File: config.mk
export PLATFORM = ihp-sg13g2
export DESIGN_NAME = muldiv_unit
export DESIGN_NICKNAME = d
export VERILOG_FILES = /design/src/rtl/muldiv_pkg.sv /design/src/rtl/muldiv_iter_core.sv /design/src/rtl/muldiv_unit.sv
export SDC_FILE = /design/constraint.sdc
export NUM_CORES = 1
export LEC_CHECK = 0
export ABC_AREA = 0
export BUFFER_PORTS_ARGS = -buffer_cell sg13g2_buf_4
export CAP_MARGIN = 10
export CORE_MARGIN = 22
export CORE_UTILIZATION = 40
export DETAILED_ROUTE_END_ITERATION = 6
export HOLD_SLACK_MARGIN = 0.08
export PLACE_DENSITY_LB_ADDON = 0.12
export SYNTH_ARGS = -nofsm -noshare
export SYNTH_HDL_FRONTEND = slang
export SYNTH_SLANG_ARGS = --single-unit
File: constraint.sdc
create_clock -name clock -period 7.1 [get_ports clock]
set_input_delay 0 -clock clock [delete_from_list [all_inputs] [get_ports clock]]
set_output_delay 0 -clock clock [all_outputs]
set_load 0.01 [all_outputs]
File: src/rtl/muldiv_pkg.sv
// Shared definitions for the iterative multiply/divide unit: op codes,
// FSM state encoding and small op-decoding helpers.
package muldiv_pkg;

   localparam logic [1:0] OP_MULT  = 2'b00;
   localparam logic [1:0] OP_MULTU = 2'b01;
   localparam logic [1:0] OP_DIV   = 2'b10;
   localparam logic [1:0] OP_DIVU  = 2'b11;

   typedef enum logic [1:0] {
      ST_IDLE = 2'b00,
      ST_CALC = 2'b01,
      ST_FIX  = 2'b10
   } state_t;

   function automatic logic isDivOp(input logic [1:0] opCode);
      return opCode[1];
   endfunction

   function automatic logic isSignedOp(input logic [1:0] opCode);
      return ~opCode[0];
   endfunction

endpackage

File: src/rtl/muldiv_iter_core.sv
// Unsigned iterative datapath: shift-add multiply or restoring divide,
// STEPS iterations per step pulse. After WIDTH iterations {accHi,accLo} holds
// the product, or accHi = remainder and accLo = quotient.
module muldiv_iter_core #(
   parameter int WIDTH = 32,
   parameter int STEPS = 1
) (
   input  logic             clock,
   input  logic             reset,
   input  logic             load,
   input  logic             step,
   input  logic             isDiv,
   input  logic [WIDTH-1:0] opA,
   input  logic [WIDTH-1:0] opB,
   output logic [WIDTH-1:0] accHi,
   output logic [WIDTH-1:0] accLo
);

   logic [WIDTH-1:0] accHi_r, accLo_r, opB_r;
   logic             isDiv_r;
   logic [WIDTH-1:0] hiNext_s, loNext_s;
   logic [WIDTH:0]   sum_s, rem_s, diff_s;

   // Unrolled iteration network for one clock worth of steps
   always_comb begin
      hiNext_s = accHi_r;
      loNext_s = accLo_r;
      sum_s    = {(WIDTH+1){1'b0}};
      rem_s    = {(WIDTH+1){1'b0}};
      diff_s   = {(WIDTH+1){1'b0}};
      for (int s = 0; s < STEPS; s++) begin
         if (isDiv_r) begin
            rem_s  = {hiNext_s, loNext_s[WIDTH-1]};
            diff_s = rem_s - {1'b0, opB_r};
            if (!diff_s[WIDTH]) begin
               hiNext_s = diff_s[WIDTH-1:0];
               loNext_s = {loNext_s[WIDTH-2:0], 1'b1};
            end else begin
               hiNext_s = rem_s[WIDTH-1:0];
               loNext_s = {loNext_s[WIDTH-2:0], 1'b0};
            end
         end else begin
            if (loNext_s[0]) begin
               sum_s = {1'b0, hiNext_s} + {1'b0, opB_r};
            end else begin
               sum_s = {1'b0, hiNext_s};
            end
            loNext_s = {sum_s[0], loNext_s[WIDTH-1:1]};
            hiNext_s = sum_s[WIDTH:1];
         end
      end
   end

   // Accumulator and operand registers
   always_ff @(posedge clock) begin
      if (reset) begin
         accHi_r <= {WIDTH{1'b0}};
         accLo_r <= {WIDTH{1'b0}};
         opB_r   <= {WIDTH{1'b0}};
         isDiv_r <= 1'b0;
      end else if (load) begin
         accHi_r <= {WIDTH{1'b0}};
         accLo_r <= opA;
         opB_r   <= opB;
         isDiv_r <= isDiv;
      end else if (step) begin
         accHi_r <= hiNext_s;
         accLo_r <= loNext_s;
      end
   end

   assign accHi = accHi_r;
   assign accLo = accLo_r;

endmodule

File: src/rtl/muldiv_unit.sv
// Multicycle MULT/MULTU/DIV/DIVU unit owning the Hi/Lo registers, with a
// start/busy/done handshake, abort and a divide-by-zero pulse.
module muldiv_unit
   import muldiv_pkg::*;
#(
   parameter int WIDTH           = 32,
   parameter int STEPS_PER_CYCLE = 1
) (
   input  logic             clock,
   input  logic             reset,
   input  logic             start,
   input  logic [1:0]       op,
   input  logic [WIDTH-1:0] src_a,
   input  logic [WIDTH-1:0] src_b,
   input  logic             abort,
   output logic             busy,
   output logic             done,
   output logic             divby0,
   output logic [WIDTH-1:0] hi,
   output logic [WIDTH-1:0] lo
);

   localparam int N  = WIDTH / STEPS_PER_CYCLE;
   localparam int CW = $clog2(N) + 1;
   localparam logic [CW-1:0] CNT_LAST = CW'(N - 1);
   localparam logic [CW-1:0] CNT_ZERO = {CW{1'b0}};

   state_t             state_r, nextState_s;
   logic [CW-1:0]      cnt_r;
   logic [1:0]         op_r;
   logic               negRes_r, negRem_r, busy_r, done_r, divby0_r;
   logic [WIDTH-1:0]   hi_r, lo_r;
   logic               accept_s, zeroDiv_s, load_s, step_s, fixWrite_s, aNeg_s, bNeg_s;
   logic [WIDTH-1:0]   magA_s, magB_s, coreHi_s, coreLo_s, quo_s, rem_s;
   logic [2*WIDTH-1:0] prod_s;

   // Acceptance decode and operand magnitudes for signed ops
   always_comb begin
      accept_s  = start & ~abort & (state_r == ST_IDLE);
      zeroDiv_s = accept_s & isDivOp(op) & (src_b == {WIDTH{1'b0}});
      aNeg_s    = isSignedOp(op) & src_a[WIDTH-1];
      bNeg_s    = isSignedOp(op) & src_b[WIDTH-1];
      magA_s    = aNeg_s ? ({WIDTH{1'b0}} - src_a) : src_a;
      magB_s    = bNeg_s ? ({WIDTH{1'b0}} - src_b) : src_b;
   end

   // State register
   always_ff @(posedge clock) begin
      if (reset) begin
         state_r <= ST_IDLE;
      end else begin
         state_r <= nextState_s;
      end
   end

   // Next-state and datapath control
   always_comb begin
      nextState_s = state_r;
      load_s      = 1'b0;
      step_s      = 1'b0;
      fixWrite_s  = 1'b0;
      case (state_r)
         ST_IDLE: begin
            if (accept_s && !zeroDiv_s) begin
               nextState_s = ST_CALC;
               load_s      = 1'b1;
            end else begin
               nextState_s = ST_IDLE;
            end
         end
         ST_CALC: begin
            if (abort) begin
               nextState_s = ST_IDLE;
            end else begin
               step_s      = 1'b1;
               nextState_s = (cnt_r == CNT_ZERO) ? ST_FIX : ST_CALC;
            end
         end
         ST_FIX: begin
            nextState_s = ST_IDLE;
            fixWrite_s  = ~abort;
         end
         default: begin
            nextState_s = ST_IDLE;
         end
      endcase
   end

   muldiv_iter_core #(
      .WIDTH (WIDTH),
      .STEPS (STEPS_PER_CYCLE)
   ) u_core (
      .clock (clock),
      .reset (reset),
      .load  (load_s),
      .step  (step_s),
      .isDiv (isDivOp(op)),
      .opA   (magA_s),
      .opB   (magB_s),
      .accHi (coreHi_s),
      .accLo (coreLo_s)
   );

   // Sign correction; MIN / -1 falls out naturally as MIN with zero remainder
   always_comb begin
      prod_s = {coreHi_s, coreLo_s};
      if (negRes_r) begin
         prod_s = {(2*WIDTH){1'b0}} - prod_s;
         quo_s  = {WIDTH{1'b0}} - coreLo_s;
      end else begin
         quo_s  = coreLo_s;
      end
      if (negRem_r) begin
         rem_s = {WIDTH{1'b0}} - coreHi_s;
      end else begin
         rem_s = coreHi_s;
      end
   end

   // Counter, captured op/sign info, Hi/Lo and handshake flags
   always_ff @(posedge clock) begin
      if (reset) begin
         cnt_r    <= CNT_ZERO;
         op_r     <= OP_MULT;
         negRes_r <= 1'b0;
         negRem_r <= 1'b0;
         busy_r   <= 1'b0;
         done_r   <= 1'b0;
         divby0_r <= 1'b0;
         hi_r     <= {WIDTH{1'b0}};
         lo_r     <= {WIDTH{1'b0}};
      end else begin
         busy_r   <= (nextState_s != ST_IDLE);
         done_r   <= fixWrite_s | zeroDiv_s;
         divby0_r <= zeroDiv_s;
         if (load_s) begin
            cnt_r    <= CNT_LAST;
            op_r     <= op;
            negRes_r <= aNeg_s ^ bNeg_s;
            negRem_r <= aNeg_s;
         end else if (step_s && cnt_r != CNT_ZERO) begin
            cnt_r <= cnt_r - {{(CW-1){1'b0}}, 1'b1};
         end
         if (fixWrite_s) begin
            if (isDivOp(op_r)) begin
               hi_r <= rem_s;
               lo_r <= quo_s;
            end else begin
               hi_r <= prod_s[2*WIDTH-1:WIDTH];
               lo_r <= prod_s[WIDTH-1:0];
            end
         end
      end
   end

   assign busy   = busy_r;
   assign done   = done_r;
   assign divby0 = divby0_r;
   assign hi     = hi_r;
   assign lo     = lo_r;

endmodule

==> impl_metrics.csv, run 1 <==
group,metric,value,unit
setup_path,rrSetupSlack,3.58,ns
route,dr.pass1.iters,4,
floorplan,die_h,305,um
floorplan,dieArea,92800,um^2
layout,n_fill_cell,4065,
layout,diodes,0,
flow_run,maxCapViolations,0,
clocking,cts_tree,"built",
min_path,min_to,"u_core.opB_r[4]",
layout,drive_gt1_share,7.70,%
grt,grt_pass1_wl,107000,um
logic_synthesis,yosysSeqAreaShare,31.4,%
layout,syn_to_final_growth,20.5,%
clocking,cts_buffers,49,
timing,slew_violations,0,
route,vias,15100,
timing,fmax,280,MHz
clocking,clkLatencyLatePin,0.38,ns
pwr,p_per_area,86.3,nW/um^2
floorplan,initial_core_util,40.7,%
timing,setup-tns-final,0,ns
timing,fin_crit_sh,50.2,%
setup_path,critPathKind,"input pin to flip-flop",
logic_synthesis,synth_common_cells,"nor2_1 (288), buf_1 (224), nand2_1 (200)",
logic_synthesis,synth_ff_type,"dfrbpq_1",
timing,fin_skew,0.00716,ns
min_path,hold_path.class,"input pin to flip-flop",
clocking,htreeDepth,5,
logic_synthesis,synth.most_common_cell,"nor2_1",
setup_path,crit_path_end_kind,"flip-flop",
layout,seq_area,8520,um^2
pwr,p_leak,2.30,uW
setup_path,r2r_cells,15,
clocking,clkTransAtPathRegs,0.03,ns
timing,finalHoldWorstSlack,0.125,ns
min_path,holdPathStages,6,
placement,gp_congestion,0.514,
route,wirelength,70000,um
setup_path,regToRegStartpoint,"u_core.accHi[0]",
timing,hold_viol_final,0,
floorplan,fp.coreArea,66900,um^2
route,via_per_inst,5.97,
logic_synthesis,synth_top_cell_by_area,"dfrbpq_1",
logic_synthesis,syn-instance-count,2161,
floorplan,chipWidth,305,um
timing,max_slew_margin,73.5,%
route,wl_metal3,34200,um
floorplan,io_pins,137,
timing,drv_fanout,1,
grt,grt_antenna_before_repair,0,
route,wl_metal2,33200,um
min_path,hold_path.startpoint,"src_b[0]",
timing,rsz0062_at_grt,"no",
timing,setup-violations-final,0,
clocking,cts-root-buf,"buf_8",
grt,gr-total-overflow,0,
layout,multiInputGateArea,16000,um^2
logic_synthesis,ys_warn_count,1,
timing,period_minus_slack,3.57,ns
route,drc,0,
timing,worst_pin_slew,0.666,ns
placement,hpwl,56400,um
clocking,clock_path_buffers,3,
route,antenna_left,0,
grt,grt_max_degree,17,
layout,nets,2591,
logic_synthesis,synthTopCellsByArea,"dfrbpq_1 (31%), xnor2_1 (8.8%), nor2_1 (7.7%)",
setup_path,critPathMaxFanout,8,
grt,first_global_vias,15400,
floorplan,row_count,68,
setup_path,crit_arrival,3.82,ns
setup_path,crit_path_start_kind,"input pin",
route,drt_iter0_markers,759,
grt,grt.total_usage,9.82,%
placement,port_buffers,136,
setup_path,r2r-end,"u_core.accHi[17]",
outcome,violations,"max-fanout violations",
logic_synthesis,avgSynthCellArea,12.6,um^2
pwr,peakVddDrop,3040,uV
logic_synthesis,syn_area,27200,um^2
floorplan,n_tap_cell,0,
logic_synthesis,synth_top_area_share,31.4,%
clocking,cts_resized,0,
setup_path,cp.required,7.36,ns
logic_synthesis,synth.ff_latch_count,174,
clocking,cts.sinks,174,
route,post_drt_wl_per_cell,27.6,um
outcome,status,"finished with violations",
route,wl_metal4,2540,um
logic_synthesis,synth_cell_type_count,33,
sequential cells by signal, indices dropped and copies added (netlist names):
register        count
done                1
negRes_r            1
lo                 32
u_core.accHi       32
hi                 32
divby0              1
negRem_r            1
u_core.accLo       32
busy                1
state_r             2
u_core.opB_r       32
cnt_r               6
u_core.isDiv_r      1
placed cells by master, fill, tap and decap left out, types with 48 or more instances in the layout:
cell type,count
o21ai_1,188
tiehi,174
xor2_1,66
xnor2_1,165
inv_1,89
dfrbpq_1,174
nand2b_1,56
nand2_1,200
nand3_1,53
a21oi_1,153
nor3_1,109
buf_1,177
dlygate4sd3_1,105
a22oi_1,48
nor2_1,288
buf_4,136
per-layer routing:
metal	up-vias	track usage [%]	share of wire (%)
Metal1	7848	-	-
Metal2	6899	22.2	47
Metal3	359	17.4	49
Metal4	4	0.180	3.6
Metal5	-	0	0.017
where the power goes:
part           total (uW)  internal, uW  switching, uW
logic                 392           175            216
clock network        1030           676            356
registers            1400          1370           33.3
area by class of cell:
class | count | area share (%)
clock inverters | 14 | 0.233
multi-input cells | 1629 | 48.9
tie cells | 174 | 3.85
clock buffers | 49 | 4.59
inverters | 75 | 1.25
repair buffers | 418 | 15.2
flip-flops and latches | 174 | 26.0
logic make-up (layout without fill, tap and decap cells):
kind of cell | after synthesis | after routing | share of synthesized area (%)
muxes | 13 | 13 | 0.868
and+or+nand+nor | 934 | 934 | 29.2
other | 1 | 174 | 0.0267
DFF | 174 | 174 | 31.4
buffers and inverters | 357 | 556 | 9.70
xor gates and xnor gates | 231 | 231 | 12.3
AOI/OAI and AO/OA | 451 | 451 | 16.5
worst max-delay path, cell delays in order:
cell,delay [ns]
dlygate4sd3_1,0.36
buf_4,0.09
or4_1,0.25
nor4_2,0.16
and4_1,0.30
nand4_1,0.24
nand2b_1,0.15
or2_1,0.13
or3_1,0.21
nor4_2,0.40
a21oi_1,0.22
buf_1,0.17
buf_1,0.20
buf_1,0.18
buf_1,0.15
buf_1,0.16
buf_1,0.15
buf_1,0.16
nor2_1,0.08
nor3_1,0.05
how the worst max path moves through the flow:
stage                         start  cells past startpoint          endpoint  slack [ns]
floorplan           u_core.opB_r[0]                     20  u_core.accHi[28]        4.64
global placement           src_b[0]                     19  u_core.opB_r[20]        3.60
detailed placement         src_b[0]                     19  u_core.opB_r[25]        3.50
CTS                        src_b[1]                     20  u_core.opB_r[30]        3.55
global route               src_b[1]                     20  u_core.opB_r[30]        3.29
finish                     src_b[1]                     20  u_core.opB_r[30]        3.53
per-stage QoR:
| stage | util (%) | cell area, um^2 | total power [uW] | cells | worst slack (ns) |
|---|---|---|---|---|---|
| finish | 49.0 | 32800 | 2830 | 2533 | 3.53 |
| global route | 49.0 | 32800 | 2930 | 2533 | 3.29 |
| CTS | 49.0 | 32800 | 2830 | 2533 | 3.55 |
| detailed placement | 44.1 | 29500 | 1760 | 2365 | 3.50 |
| global placement | 44.1 | 29500 | 1750 | 2365 | 3.60 |
| floorplan | - | 28400 | 1660 | 2334 | 4.64 |
timing repair:
| action | 4_1_cts | 5_1_grt |
|---|---|---|
| setup buffers | 0 | 0 |
| hold buffers | 105 | 0 |
| endpoints found under the hold margin | 79 | 0 |
| setup endpoints to repair | 0 | 0 |
Power figures use the tool's default switching activity.
==> inputs of run 2 (changes only) <==
--- a/config.mk
+++ b/config.mk
@@ -5,7 +5,7 @@
 export SDC_FILE = /design/constraint.sdc
 export NUM_CORES = 1
 export LEC_CHECK = 0
-export ABC_AREA = 0
+export ABC_AREA = 1
 export BUFFER_PORTS_ARGS = -buffer_cell sg13g2_buf_4
 export CAP_MARGIN = 10
 export CORE_MARGIN = 22
==> constraint.sdc (replaced) <==
create_clock -name clock -period 3.6 [get_ports clock]
set_input_delay 0 -clock clock [delete_from_list [all_inputs] [get_ports clock]]
set_output_delay 0 -clock clock [all_outputs]
set_load 0.01 [all_outputs]
==> impl_metrics.csv, run 2 <==
group,metric,value,unit
outcome,status,"finished with violations",
outcome,violations,"max-fanout violations, negative setup slack",
route,via_per_inst,5.58,
logic_synthesis,synth_top_area_share,33.2,%
grt,gr-total-overflow,0,
timing,setup-violations-final,2,
floorplan,chipWidth,297,um
logic_synthesis,synth.ff_latch_count,174,
logic_synthesis,synth_cell_type_count,38,
setup_path,critPathKind,"flip-flop to flip-flop",
floorplan,io_pins,137,
clocking,clkTransAtPathRegs,0.03,ns
clocking,cts.sinks,174,
pwr,p_per_area,175,nW/um^2
timing,fin_skew,0.00883,ns
timing,setup-tns-final,-0.0995,ns
clocking,clkLatencyLatePin,0.38,ns
timing,fin_crit_sh,103,%
timing,fmax,270,MHz
route,post_drt_wl_per_cell,24.9,um
setup_path,r2r_cells,46,
layout,post-route-util,52.1,%
clocking,cts_buffers,49,
setup_path,crit_path_start_kind,"flip-flop",
setup_path,slowest_stage,"dfrbpq_2",
layout,n_fill_cell,3826,
pwr,combPwrFrac,16.7,%
layout,nets,2710,
route,wirelength,66000,um
route,antenna_left,0,
pwr,peakVddDrop,4970,uV
route,vias,14800,
layout,final_cell_mix,"nand2_1 (321), buf_1 (303), inv_1 (210)",
grt,grt.total_usage,9.31,%
timing,period_minus_slack,3.70,ns
min_path,hold_path.class,"input pin to flip-flop",
floorplan,n_tap_cell,0,
logic_synthesis,synth_common_cells,"nand2_1 (349), nor2_1 (205), inv_1 (196)",
logic_synthesis,synth.most_common_cell,"nand2_1",
pwr,power_frac_clock,35.3,%
logic_synthesis,synthTopCellsByArea,"dfrbpq_1 (33%), nand2_1 (9.9%), xnor2_1 (6.9%)",
placement,hpwl,49900,um
setup_path,cp.required,3.86,ns
flow_run,maxCapViolations,0,
logic_synthesis,syn-instance-count,1992,
placement,gp_congestion,0.522,
logic_synthesis,yosysSeqAreaShare,33.2,%
layout,multiInputGateArea,13800,um^2
grt,first_global_vias,14400,
pwr,p_leak,2.07,uW
layout,diodes,0,
route,drc,0,
layout,seq_area,8540,um^2
logic_synthesis,syn_area,25700,um^2
setup_path,crit_path_end_kind,"flip-flop",
grt,grt_max_degree,17,
layout,drive_gt1_share,12.8,%
logic_synthesis,synth_ff_type,"dfrbpq_1",
timing,slew_violations,0,
floorplan,dieArea,88400,um^2
timing,finalHoldWorstSlack,0.162,ns
setup_path,regToRegStartpoint,"u_core.accHi[1]",
clocking,cts-root-buf,"buf_8",
logic_synthesis,synth_top_cell_by_area,"dfrbpq_1",
setup_path,rrSetupSlack,-0.1,ns
setup_path,crit_top_cell,"buf_1",
clocking,htreeDepth,5,
setup_path,critPathMaxFanout,6,
timing,post-route-worst-setup-slack,-0.0991,ns
route,drt_iter0_markers,857,
logic_synthesis,avgSynthCellArea,12.9,um^2
setup_path,r2r-end,"u_core.accHi[1]",
setup_path,critPathMaxStageDelay,0.24,ns
timing,rsz0062_at_grt,"yes",
timing,hold_viol_final,0,
placement,port_buffers,136,
floorplan,fp.coreArea,63100,um^2
floorplan,die_h,297,um
route,dr.pass1.iters,5,
floorplan,row_count,66,
pwr,swShare,22.2,%
timing,max_slew_margin,82.5,%
pwr,power_frac_seq,48.0,%
clocking,cts_tree,"built",
clocking,clock_path_buffers,3,
logic_synthesis,ys_warn_count,1,
pwr,switchingPower,1280,uW
setup_path,crit_arrival,3.96,ns
floorplan,initial_core_util,40.7,%
setup_path,crit_end,"u_core.accHi[1]",
grt,grt_antenna_before_repair,0,
grt,grt_pass1_wl,96700,um
layout,syn_to_final_growth,28.1,%
timing,drv_fanout,1,
setup_path,startpoint,"u_core.accHi[1]",
layout,final_common_cell,"nand2_1",
pwr,internal_power,4470,uW
pwr,total_power,5750,uW
timing,worst_pin_slew,0.438,ns
[run 2: final cells by class]
class	count	share of cell area (%)
multi-input cells	1442	41.9
tie cells	174	3.84
clock buffers	49	4.57
clock inverters	14	0.232
inverters	223	4.05
flip-flops and latches	174	26.0
repair buffers	576	19.4
[run 2: kinds of logic after synthesis]
kind of cell | share of synthesized area [%]
XOR/XNOR | 9.16
other | 0.0283
AND/OR/NAND/NOR | 26.3
flip-flops | 33.2
buffers and inverters | 13.9
AO/OA/AOI/OAI | 17.4
[run 2: layer usage]
metal | share of wire [%] | wire (um) | GRT usage [%] | vias to the layer above
Metal5 | 0 | 0 | 0 | -
Metal4 | 5.0 | 3300 | 0.548 | 0
Metal3 | 47 | 31000 | 16.5 | 397
Metal2 | 48 | 31700 | 20.6 | 6636
Metal1 | - | - | - | 7752
[run 2: critical path: cells and delay by family, from the launching register on]
family | cells | cell delay (ns)
buffers and inverters | 44 | 3.25
flip-flops | 1 | 0.24
AND/OR/NAND/NOR | 2 | 0.09
[run 2: power groups by stage]
stage	registers, uW	clock network (uW)	logic [uW]
floorplan	2760	0	636
global placement	2780	0	793
detailed placement	2780	0	798
CTS	2760	2050	901
global route	2770	2150	1060
finish	2760	2030	958
[run 2: repair_timing]
action | in CTS | in global routing
setup endpoints to repair | 0 | 72
resized for setup | 0 | 75
setup buffers | 0 | 170
hold buffers | 115 | 0
hold endpoints to repair | 79 | 0
[run 2: worst min-delay path by stage]
stage                         start                to  slack (ns)  depth (start not counted)
after floorplan           src_b[31]  u_core.opB_r[31]        0.11                          2
after global placement        reset        state_r[0]        0.19                          2
after detailed placement      reset        state_r[0]        0.18                          2
after CTS                  src_b[3]   u_core.opB_r[6]        0.09                          7
after global routing          reset        state_r[0]        0.13                          3
final                         reset        state_r[0]        0.16                          3
[run 2: metrics by stage]
stage / cells / worst slack, ns / area [um^2]
floorplan: 2165 / 0.542 / 26900
global placement: 2308 / -0.00314 / 27900
detailed placement: 2308 / -0.0524 / 27900
CTS: 2486 / 0.0203 / 31400
global route: 2652 / -0.244 / 32900
finish: 2652 / -0.0991 / 32900
==> inputs of run 3 (changes only) <==
--- a/config.mk
+++ b/config.mk
@@ -8,6 +8,7 @@
 export ABC_AREA = 1
 export BUFFER_PORTS_ARGS = -buffer_cell sg13g2_buf_4
 export CAP_MARGIN = 10
+export CORE_ASPECT_RATIO = 1.5
 export CORE_MARGIN = 22
 export CORE_UTILIZATION = 40
 export DETAILED_ROUTE_END_ITERATION = 6
==> impl_metrics.csv, run 3 (synthesis gave the netlist of run 2 again) <==
group,metric,value,unit
outcome,status,"finished with violations",
outcome,violations,"max-fanout violations",
min_path,holdPathStages,6,
layout,stdcell_area,32900,um^2
layout,final_common_cell,"nand2_1",
layout,diodes,0,
timing,fin_crit_sh,96.2,%
layout,seq_area,8540,um^2
clocking,cts_buffers,49,
floorplan,fp.coreArea,63200,um^2
route,drt_iter0_markers,899,
route,post_drt_wl_per_cell,25.8,um
floorplan,n_tap_cell,0,
timing,post-route-worst-setup-slack,0.136,ns
timing,fin_skew,0.0167,ns
clocking,cts_tree,"built",
route,wirelength,66400,um
clocking,cts-root-buf,"buf_16",
timing,finalHoldWorstSlack,0.164,ns
timing,fmax,289,MHz
timing,max_slew_margin,70.5,%
floorplan,dieArea,88900,um^2
route,drc,0,
min_path,min_to,"u_core.opB_r[3]",
layout,final_cell_mix,"nand2_1 (318), buf_1 (231), inv_1 (209)",
grt,grt_antenna_before_repair,0,
grt,grt.total_usage,9.79,%
timing,setup-violations-final,0,
pwr,p_per_area,198,nW/um^2
flow_run,maxCapViolations,0,
timing,slew_violations,0,
setup_path,crit_path_start_kind,"flip-flop",
min_path,hold_path.class,"input pin to flip-flop",
pwr,peakVddDrop,10200,uV
layout,syn_to_final_growth,28.2,%
layout,drive_gt1_share,13.9,%
setup_path,path_buf_inv,4,
route,via_per_inst,5.73,
timing,period_minus_slack,3.46,ns
setup_path,slowest_stage,"dfrbpq_2",
timing,hold_viol_final,0,
setup_path,critPathMaxFanout,3,
floorplan,io_pins,137,
setup_path,rrSetupSlack,0.14,ns
layout,nets,2633,
grt,gr-total-overflow,0,
clocking,cts.sinks,174,
placement,port_buffers,136,
grt,first_global_vias,14100,
layout,multiInputGateArea,13800,um^2
placement,pre_cts_slack,-0.0331,ns
setup_path,r2r_cells,35,
route,dr.pass1.iters,5,
floorplan,initial_core_util,40.6,%
clocking,clkLatencyLatePin,0.31,ns
setup_path,regToRegStartpoint,"u_core.accLo[0]",
timing,rsz0062_at_grt,"yes",
layout,post-route-util,52.1,%
setup_path,crit_family,"simple AND/OR/NAND/NOR gates",
timing,setup-tns-final,0,ns
setup_path,crit_path_end_kind,"flip-flop",
route,vias,14800,
setup_path,critPathMaxStageDelay,0.20,ns
placement,gp_congestion,0.543,
route,antenna_left,0,
floorplan,row_count,81,
placement,hpwl,53200,um
clocking,clock_path_buffers,3,
setup_path,crit_arrival,3.64,ns
placement,placed_area,28200,um^2
layout,n_fill_cell,3796,
setup_path,critPathKind,"flip-flop to flip-flop",
clocking,clkTransAtPathRegs,0.02,ns
clocking,htreeDepth,5,
timing,worst_pin_slew,0.739,ns
min_path,hold_path.startpoint,"src_b[2]",
grt,grt_pass1_wl,99500,um
floorplan,chipWidth,251,um
setup_path,r2r-end,"hi[13]",
setup_path,crit_top_cell,"nor2_2",
timing,drv_fanout,1,
grt,grt_max_degree,17,
setup_path,cp.required,3.77,ns
floorplan,die_h,354,um
pwr,p_leak,2.09,uW
## run 3: cell types whose count changed in the layout (fill, tap and decap cells not counted), moves of 3 or more
cell,change
dlygate4sd3_1,-23
buf_2,+15
nor2_1,+3
nand2_2,+3
nor2_2,-3
buf_1,-72
buf_16,+33
nand2_1,-3
buf_8,-32
## run 3: metal layers
metal	routed length, um	up-vias	GRT usage [%]
Metal5	40	-	0
Metal4	3100	4	0.0826
Metal3	25200	471	13.5
Metal2	38000	6670	27.0
Metal1	-	7606	-
## run 3: area by class of cell
cell class / count / area share (%)
Multi-Input combinational cell: 1442 / 41.9
Sequential cell: 174 / 25.9
Timing Repair Buffer: 499 / 17.3
Clock buffer: 49 / 6.75
Inverter: 223 / 4.05
Tie cell: 174 / 3.84
Clock inverter: 14 / 0.232
## run 3: worst min-delay path, cell delays in order
cell and delay (ns):
buf_4 0.07, or3_1 0.11, nand2_1 0.07, xnor2_1 0.07, nand3_1 0.06, o21ai_1 0.05
## run 3: stage by stage
stage               instances  total power [uW]
finish                   2575              6520
global route             2575              6730
CTS                      2500              6500
detailed placement       2342              3620
global placement         2342              3610
floorplan                2165              3390
## run 3: power by group
group          internal (uW)  switching [uW]  total, uW
combinational            412             538        950
clock                   1980             813       2800
sequential              2720            52.6       2770
## run 3: what timing repair did
item	4_1_cts	5_1_grt
resized for setup	2	81
setup endpoints to repair	3	118
cloned	0	0
endpoints found under the hold margin	84	0
hold buffers	92	0
pin swaps	1	46
setup buffers	3	77
## run 3: worst max-delay path by stage
stage | from | end | slack, ns | depth (start not counted)
floorplan | u_core.accLo[0] | hi[25] | 0.54 | 37
global placement | src_b[0] | u_core.accLo[17] | -0.008 | 33
detailed placement | src_b[0] | u_core.accLo[17] | -0.03 | 33
CTS | u_core.accHi[1] | u_core.accHi[30] | 0.003 | 37
global route | u_core.accLo[2] | hi[25] | -0.18 | 35
finish | u_core.accLo[0] | hi[13] | 0.14 | 35
